### src/rtl/iir_tdm_pkg.sv
// Shared types, coefficient indices and fixed-point helpers for the
// time-multiplexed biquad cascade.
package iir_tdm_pkg;

  typedef enum logic [2:0] {
    IDLE = 3'd0,
    FB1  = 3'd1,
    FB2  = 3'd2,
    W0   = 3'd3,
    FF0  = 3'd4,
    FF1  = 3'd5,
    FF2  = 3'd6
  } state_t;

  typedef enum logic [1:0] {
    MAC_HOLD = 2'd0,
    MAC_CLR  = 2'd1,
    MAC_ADD  = 2'd2,
    MAC_SUB  = 2'd3
  } mac_op_t;

  typedef enum logic [1:0] {
    D_W0 = 2'd0,
    D_W1 = 2'd1,
    D_W2 = 2'd2
  } dsel_t;

  // Coefficient order inside one section's 5-entry block.
  localparam logic [2:0] K_B0 = 3'd0;
  localparam logic [2:0] K_B1 = 3'd1;
  localparam logic [2:0] K_B2 = 3'd2;
  localparam logic [2:0] K_A1 = 3'd3;
  localparam logic [2:0] K_A2 = 3'd4;

  // Power-up coefficient: unity b0, everything else zero, so each section is a wire.
  function automatic logic [63:0] reset_coef(input logic [2:0] k, input int unsigned frac);
    if (k == K_B0) begin
      reset_coef = 64'd1 << frac;
    end else begin
      reset_coef = 64'd0;
    end
  endfunction

  // Round half-up at the binary point, then clamp to a signed out_w-bit range.
  function automatic logic signed [63:0] round_sat(input logic signed [63:0] acc,
                                                   input int unsigned frac,
                                                   input int unsigned out_w,
                                                   output logic clamped);
    logic signed [63:0] r;
    logic signed [63:0] hi;
    logic signed [63:0] lo;
    r  = (acc + (64'sd1 <<< (frac - 32'd1))) >>> frac;
    hi = (64'sd1 <<< (out_w - 32'd1)) - 64'sd1;
    lo = -(64'sd1 <<< (out_w - 32'd1));
    if (r > hi) begin
      round_sat = hi;
      clamped   = 1'b1;
    end else if (r < lo) begin
      round_sat = lo;
      clamped   = 1'b1;
    end else begin
      round_sat = r;
      clamped   = 1'b0;
    end
  endfunction

endpackage

### src/rtl/iir_tdm_mac.sv
// Single shared multiplier with accumulator (hold/clear/add/subtract) and a
// round/saturate stage on the value being written into the accumulator.
module iir_tdm_mac
  import iir_tdm_pkg::*;
#(
  parameter int DATA_W    = 24,
  parameter int COEF_W    = 24,
  parameter int COEF_FRAC = 22,
  parameter int ACC_W     = DATA_W + COEF_W + 4
) (
  input  logic                     clk,
  input  logic                     rst_n,
  input  mac_op_t                  op,
  input  logic                     preload,
  input  logic signed [ACC_W-1:0]  bias,
  input  logic signed [COEF_W-1:0] coef,
  input  logic signed [DATA_W-1:0] data,
  output logic signed [DATA_W-1:0] result,
  output logic                     clamped
);

  localparam int PROD_W = COEF_W + DATA_W;

  logic signed [PROD_W-1:0] prod_s;
  logic signed [ACC_W-1:0]  prod_ext_s;
  logic signed [ACC_W-1:0]  base_s;
  logic signed [ACC_W-1:0]  acc_next_s;
  logic signed [ACC_W-1:0]  acc_r;

  // Multiply, pick the accumulation base and form the next accumulator value.
  always_comb begin
    prod_s     = coef * data;
    prod_ext_s = {{(ACC_W-PROD_W){prod_s[PROD_W-1]}}, prod_s};
    base_s     = preload ? bias : acc_r;
    case (op)
      MAC_CLR: acc_next_s = '0;
      MAC_ADD: acc_next_s = base_s + prod_ext_s;
      MAC_SUB: acc_next_s = base_s - prod_ext_s;
      default: acc_next_s = acc_r;
    endcase
  end

  // Round and saturate whatever is being written this cycle.
  always_comb begin
    clamped = 1'b0;
    result  = DATA_W'(round_sat({{(64-ACC_W){acc_next_s[ACC_W-1]}}, acc_next_s},
                                COEF_FRAC, DATA_W, clamped));
  end

  // Accumulator register.
  always_ff @(posedge clk or negedge rst_n) begin
    if (!rst_n) begin
      acc_r <= '0;
    end else begin
      acc_r <= acc_next_s;
    end
  end

endmodule

### src/rtl/iir_sos_tdm.sv
// Cascade of N_SOS direct-form-II biquads sharing one multiplier; six cycles
// per section. Define IIR_TRACE_EN to add trace_sec/trace_w0/trace_valid.
module iir_sos_tdm
  import iir_tdm_pkg::*;
#(
  parameter int DATA_W    = 24,
  parameter int COEF_W    = 24,
  parameter int COEF_FRAC = 22,
  parameter int N_SOS     = 4,
  parameter int ACC_W     = DATA_W + COEF_W + 4
) (
  input  logic                               clk,
  input  logic                               rst_n,
  input  logic [DATA_W-1:0]                  data_in,
  input  logic                               data_valid_in,
  output logic                               data_ready_out,
  output logic [DATA_W-1:0]                  data_out,
  output logic                               data_valid_out,
  output logic                               ovf_out,
  input  logic                               coef_we,
  input  logic [$clog2(32'd5*N_SOS)-1:0]     coef_addr,
  input  logic [COEF_W-1:0]                  coef_wdata,
  output logic                               coef_drop,
  input  logic                               state_clr
`ifdef IIR_TRACE_EN
  ,
  output logic [3:0]                         trace_sec,
  output logic [DATA_W-1:0]                  trace_w0,
  output logic                               trace_valid
`endif
);

  localparam int CA_W  = $clog2(32'd5 * N_SOS);
  localparam int SEC_W = (N_SOS > 1) ? $clog2(N_SOS) : 1;

  state_t                   state_r, state_n_s;
  mac_op_t                  mac_op_s;
  logic                     preload_s;
  logic signed [ACC_W-1:0]  bias_s;
  logic [2:0]               k_sel_s;
  dsel_t                    dsel_s;
  logic signed [COEF_W-1:0] coef_s;
  logic signed [DATA_W-1:0] opnd_s;
  logic signed [DATA_W-1:0] mac_y_s;
  logic                     mac_sat_s;

  logic [SEC_W-1:0]         sec_r;
  logic signed [DATA_W-1:0] x_r, w0_r;
  logic signed [DATA_W-1:0] w1_r [N_SOS];
  logic signed [DATA_W-1:0] w2_r [N_SOS];
  logic signed [COEF_W-1:0] coef_r [N_SOS][5];
  logic                     ovf_acc_r;
  logic                     idle_s, accept_s, last_s;

  assign idle_s         = (state_r == IDLE);
  assign accept_s       = idle_s && data_valid_in && !state_clr;
  assign last_s         = (sec_r == SEC_W'(N_SOS - 32'sd1));
  assign data_ready_out = idle_s;

  // FSM state register.
  always_ff @(posedge clk or negedge rst_n) begin
    if (!rst_n) begin
      state_r <= IDLE;
    end else begin
      state_r <= state_n_s;
    end
  end

  // Next state plus MAC opcode and operand selection for each step.
  always_comb begin
    state_n_s = state_r;
    mac_op_s  = MAC_HOLD;
    preload_s = 1'b0;
    bias_s    = '0;
    k_sel_s   = K_B0;
    dsel_s    = D_W0;
    if (state_clr) begin
      state_n_s = IDLE;
      mac_op_s  = MAC_CLR;
    end else begin
      case (state_r)
        IDLE: begin
          if (accept_s) state_n_s = FB1;
          else          state_n_s = IDLE;
        end
        FB1: begin
          mac_op_s  = MAC_SUB;
          preload_s = 1'b1;
          bias_s    = {{(ACC_W-DATA_W-COEF_FRAC){x_r[DATA_W-1]}}, x_r, {COEF_FRAC{1'b0}}};
          k_sel_s   = K_A1;
          dsel_s    = D_W1;
          state_n_s = FB2;
        end
        FB2: begin
          mac_op_s  = MAC_SUB;
          k_sel_s   = K_A2;
          dsel_s    = D_W2;
          state_n_s = W0;
        end
        W0: state_n_s = FF0;
        FF0: begin
          mac_op_s  = MAC_ADD;
          preload_s = 1'b1;
          k_sel_s   = K_B0;
          dsel_s    = D_W0;
          state_n_s = FF1;
        end
        FF1: begin
          mac_op_s  = MAC_ADD;
          k_sel_s   = K_B1;
          dsel_s    = D_W1;
          state_n_s = FF2;
        end
        FF2: begin
          mac_op_s  = MAC_ADD;
          k_sel_s   = K_B2;
          dsel_s    = D_W2;
          if (last_s) state_n_s = IDLE;
          else        state_n_s = FB1;
        end
        default: state_n_s = IDLE;
      endcase
    end
  end

  // Route the current section's coefficient and state word to the multiplier.
  always_comb begin
    coef_s = coef_r[sec_r][k_sel_s];
    case (dsel_s)
      D_W1:    opnd_s = w1_r[sec_r];
      D_W2:    opnd_s = w2_r[sec_r];
      default: opnd_s = w0_r;
    endcase
  end

  iir_tdm_mac #(
    .DATA_W    (DATA_W),
    .COEF_W    (COEF_W),
    .COEF_FRAC (COEF_FRAC),
    .ACC_W     (ACC_W)
  ) u_mac (
    .clk     (clk),
    .rst_n   (rst_n),
    .op      (mac_op_s),
    .preload (preload_s),
    .bias    (bias_s),
    .coef    (coef_s),
    .data    (opnd_s),
    .result  (mac_y_s),
    .clamped (mac_sat_s)
  );

  // Section state, cascade carry and registered outputs.
  always_ff @(posedge clk or negedge rst_n) begin
    if (!rst_n) begin
      sec_r          <= '0;
      x_r            <= '0;
      w0_r           <= '0;
      ovf_acc_r      <= 1'b0;
      data_out       <= '0;
      data_valid_out <= 1'b0;
      ovf_out        <= 1'b0;
      for (int s = 0; s < N_SOS; s++) begin
        w1_r[s] <= '0;
        w2_r[s] <= '0;
      end
    end else if (state_clr) begin
      sec_r          <= '0;
      x_r            <= '0;
      w0_r           <= '0;
      ovf_acc_r      <= 1'b0;
      data_valid_out <= 1'b0;
      for (int s = 0; s < N_SOS; s++) begin
        w1_r[s] <= '0;
        w2_r[s] <= '0;
      end
    end else begin
      data_valid_out <= 1'b0;
      case (state_r)
        IDLE: begin
          if (accept_s) begin
            x_r       <= data_in;
            sec_r     <= '0;
            ovf_acc_r <= 1'b0;
          end
        end
        W0: begin
          w0_r      <= mac_y_s;
          ovf_acc_r <= ovf_acc_r | mac_sat_s;
        end
        FF2: begin
          w2_r[sec_r] <= w1_r[sec_r];
          w1_r[sec_r] <= w0_r;
          x_r         <= mac_y_s;
          ovf_acc_r   <= ovf_acc_r | mac_sat_s;
          if (last_s) begin
            data_out       <= mac_y_s;
            ovf_out        <= ovf_acc_r | mac_sat_s;
            data_valid_out <= 1'b1;
          end else begin
            sec_r <= sec_r + SEC_W'(32'd1);
          end
        end
        default: ;
      endcase
    end
  end

  // Coefficient file: writes land only while idle and not accepting a sample.
  always_ff @(posedge clk or negedge rst_n) begin
    if (!rst_n) begin
      coef_drop <= 1'b0;
      for (int s = 0; s < N_SOS; s++) begin
        for (int k = 0; k < 5; k++) begin
          coef_r[s][k] <= COEF_W'(reset_coef(3'(k), COEF_FRAC));
        end
      end
    end else begin
      coef_drop <= 1'b0;
      if (coef_we) begin
        if (idle_s && !accept_s) begin
          for (int s = 0; s < N_SOS; s++) begin
            for (int k = 0; k < 5; k++) begin
              if (coef_addr == CA_W'(32'sd5 * s + k)) begin
                coef_r[s][k] <= coef_wdata;
              end
            end
          end
        end else begin
          coef_drop <= 1'b1;
        end
      end
    end
  end

`ifdef IIR_TRACE_EN
  // Expose each section's freshly computed w0 for capture.
  always_ff @(posedge clk or negedge rst_n) begin
    if (!rst_n) begin
      trace_sec   <= 4'd0;
      trace_w0    <= '0;
      trace_valid <= 1'b0;
    end else begin
      trace_valid <= (state_r == W0) && !state_clr;
      trace_sec   <= 4'(sec_r);
      if ((state_r == W0) && !state_clr) begin
        trace_w0 <= mac_y_s;
      end
    end
  end
`endif

endmodule

### config.mk
export PLATFORM = asap7
export DESIGN_NAME = iir_sos_tdm
export DESIGN_NICKNAME = d
export VERILOG_FILES = /design/src/rtl/iir_tdm_pkg.sv /design/src/rtl/iir_tdm_mac.sv /design/src/rtl/iir_sos_tdm.sv
export SDC_FILE = /design/constraint.sdc
export NUM_CORES = 2
export LEC_CHECK = 0
export BUFFER_PORTS_ARGS = -buffer_cell BUFx2_ASAP7_75t_R
export CAP_MARGIN = 20
export CELL_PAD_IN_SITES_DETAIL_PLACEMENT = 1
export CELL_PAD_IN_SITES_GLOBAL_PLACEMENT = 1
export CORE_MARGIN = 1.2
export CORE_UTILIZATION = 56
export CORNER = BC
export DETAILED_ROUTE_END_ITERATION = 16
export PLACE_DENSITY_LB_ADDON = 0.25
export SKIP_LAST_GASP = 1
export SYNTH_ARGS = -nofsm -noshare
export SYNTH_HDL_FRONTEND = slang
export SYNTH_SLANG_ARGS = --single-unit
### constraint.sdc
# times in ps, capacitances in fF
create_clock -name clk -period 5220 [get_ports clk]
set_input_delay 1044 -clock clk [delete_from_list [all_inputs] [get_ports clk]]
set_output_delay 1044 -clock clk [all_outputs]
set_load 1 [all_outputs]
==> metrics.md <==
| Metric | Value |
|---|---|
| Hold Crit Depth | `1` |
| Final ANT Viol Nets | `0` |
| Avg Cell Area, Syn | `0.1293 um^2` |
| Slowest CP cell | `FAx1` |
| Synth Cell Area | `1059 um^2` |
| Synth Flop Type | `DFFASRHQNx1` |
| Share of layout cells above drive strength 1 | `26.35%` |
| Ports | `86` |
| Critical path type | `in -> reg` |
| HP Class | `reg -> reg` |
| Via count | `77590` |
| Violated checks | `slew limit` |
| Hold Buf Count CTS | `0` |
| Clock Skew | `11.21 ps` |
| Final Max Tran Viols | `28` |
| Post-synth top area share | `28.81%` |
| Resized cells post-CTS | `0` |
| Final Hold Violating Endpoints | `0` |
| Reg-to-reg startpoint | `sec_r[0]` |
| RePlAce Congestion | `0.6161` |
| Status | `finished, violations left` |
| Clock Path Buffers | `3` |
| CTS sink cnt | `805` |
| Later-pin clock latency in the skew report | `81 ps` |
| Capture point of the worst path | `w0_r[5]` |
| Num rows | `160` |
| CTS clk-pin slew, worst paths | `15 ps` |
| Arr. time, crit path | `2926 ps` |
| Yosys reg bits | `805` |
| Yosys top cell by area | `DFFASRHQNx1` |
| Htree depth | `2` |
| WHS | `38.41 ps` |
| DP HPWL | `20.18 mm` |
| Ant. Diodes | `0` |
| R2r setup slk | `3267 ps` |
| Total setup buffers inserted after CTS | `0` |
| Area of the multi-input gates | `661.2 um^2` |
| Slew HR | `-5.436%` |
| DRC Markers | `0` |
| Wirelength per Cell | `3.119 um` |
| Via/cell ratio | `8.553` |
| Die span in x | `45.89 um` |
| P&R area growth vs syn | `4.073%` |
| Fin util | `58.78%` |
| Critical path launch point | `state_clr` |
| Global-route wire length before repair | `42.43 mm` |
| M4 routed WL | `3.797 mm` |
| Max Freq | `348.8 MHz` |
| Vias in the first global route | `72550` |
| Syn. warnings | `1` |
| Worst slew pin tran | `337.4 ps` |
| Max cap viols | `0` |
| DR WL M3 | `14.84 mm` |
| CP Max Fanout | `51` |
| IO Port Bufs | `85` |
| Synth Instances | `8195` |
| Distinct cell type count after synthesis | `54` |
| Final setup fails | `0` |
| Fraction of registers with async set/reset | `100.0%` |
| First-pass iteration count of the detailed router | `6` |
| CP startpoint kind | `input port` |
| RSZ-0062 raised after global routing | `no` |
| Fill cells | `13590` |
| Slowest stage delay, CP | `151 ps` |
| Total congestion overflow | `0` |
| Fin nets | `9243` |
| Initial Utilization | `56.48%` |
| Die ar. | `2106 um^2` |
| Final Cycle Share | `54.92%` |
| Synth top area cells | `DFFASRHQNx1, FAx1, AO21x1` |
| Initial drt markers | `2240` |
| Largest net degree at the start of global routing | `116` |
| Crit path time final | `2867 ps` |
| DP Area | `1077 um^2` |
| Setup total negative slack | `0 ps` |
| Final WL | `28.29 mm` |
| Critical Path End Type | `register` |
| Root buf cell | `BUFx16f` |
| Die Ht | `45.89 um` |
| Register Area | `305.2 um^2` |
| GR Util All Layers | `15.84%` |
| Reg2Reg Capture Point | `w0_r[5]` |
| CTS tree | `done` |
| M2 wire length | `8.968 mm` |
| Core area | `1876 um^2` |
| Reg2reg path depth | `53` |
| Total CTS buffers | `45` |
| Register area share after synthesis | `28.81%` |
| Fin area | `1102 um^2` |
| Required @ worst endpoint | `5279 ps` |
[cell type report]
cell class / count / share of cell area (%)
clock buffers: 67 / 2.033
clock inverters: 16 / 0.2962
inverters: 1112 / 4.422
multi-input cells: 5689 / 59.98
flip-flops and latches: 805 / 27.68
well taps: 401 / 1.061
tie cells: 805 / 3.194
repair buffers: 177 / 1.338
[cells in the mapped netlist (62+ instances only)]
cell type,count
AND2x2,666
AND3x1,181
AND4x1,63
AO21x1,821
AO32x1,65
AOI21x1,62
BUFx2,553
DFFASRHQNx1,805
FAx1,550
INVx1,1107
MAJx2,107
NAND2x1,392
NOR2x1,683
OA211x2,257
OA21x2,184
OA22x2,69
OAI21x1,101
OAI22x1,209
OR2x2,204
OR3x1,228
OR4x1,79
XNOR2x2,265
XOR2x2,129
[worst min path at each step]
stage               startpoint  endpoint
floorplan             w1_r[33]  w1_r[33]
global placement      w1_r[33]  w1_r[33]
detailed placement    w2_r[35]  w2_r[35]
CTS                   w2_r[35]  w2_r[35]
global route          w1_r[33]  w1_r[33]
finish                w1_r[41]  w1_r[41]
[cell families after synthesis]
family | after synthesis | share of synthesized area [%]
AOI/OAI and AO/OA | 2023 | 22.07
DFF | 805 | 28.81
and+or+nand+nor | 2612 | 22.39
adders and majority gates | 657 | 11.92
xor gates and xnor gates | 397 | 6.015
buffers and inverters | 1700 | 8.788
other | 1 | 0.004129
[metal layers]
layer / GRT usage, % / up-vias / share of wire (%)
M1: - / 25960 / -
M2: 36.18 / 45320 / 32
M3: 34.67 / 5813 / 52
M4: 3.655 / 482 / 13
M5: 2.423 / 8 / 2.3
M6: 0.02323 / 4 / 0.021
M7: 0.08386 / - / 0.060
[critical path: cells and delay by family]
family	cells	cell delay [ps]
adder cells (fa/ha/maj)	6	395
AND/OR/NAND/NOR	19	656
buffers and inverters	8	246
AO/OA/AOI/OAI	15	397
XOR/XNOR	3	77
[flip-flops by register name (all words and copies together) (netlist names), 2 cells and up]
signal       count
x_r             24
coef_r         480
w0_r            24
data_out        24
u_mac.acc_r     52
sec_r            2
state_r          3
w1_r            96
w2_r            96
[cells in the final DEF, fill, tap and decap left out, types with 65 or more instances in the layout]
cell,count
NAND2x1,390
XNOR2x2,265
OA21x2,184
OR2x2,204
OR4x1,79
XOR2x2,129
INVx1,1107
MAJx2,107
NOR2x1,683
TIEHIx1,805
OR3x1,226
BUFx3,85
OAI22x1,209
DFFASRHQNx1,805
AND3x1,180
AO21x1,819
BUFx2,93
OA22x2,69
OAI21x1,101
AO32x1,65
FAx1,550
OA211x2,257
AND2x2,666
[stage by stage]
stage / worst slack [ps] / cells
CTS: 2417 / 9072
floorplan: 2763 / 8999
detailed placement: 2330 / 8989
global route: 2319 / 9072
finish: 2353 / 9072
global placement: 2349 / 8989
Power is left out: the tool's default activity adds up to more than one toggle a clock period on the data nets, which glitch-free logic cannot reach.
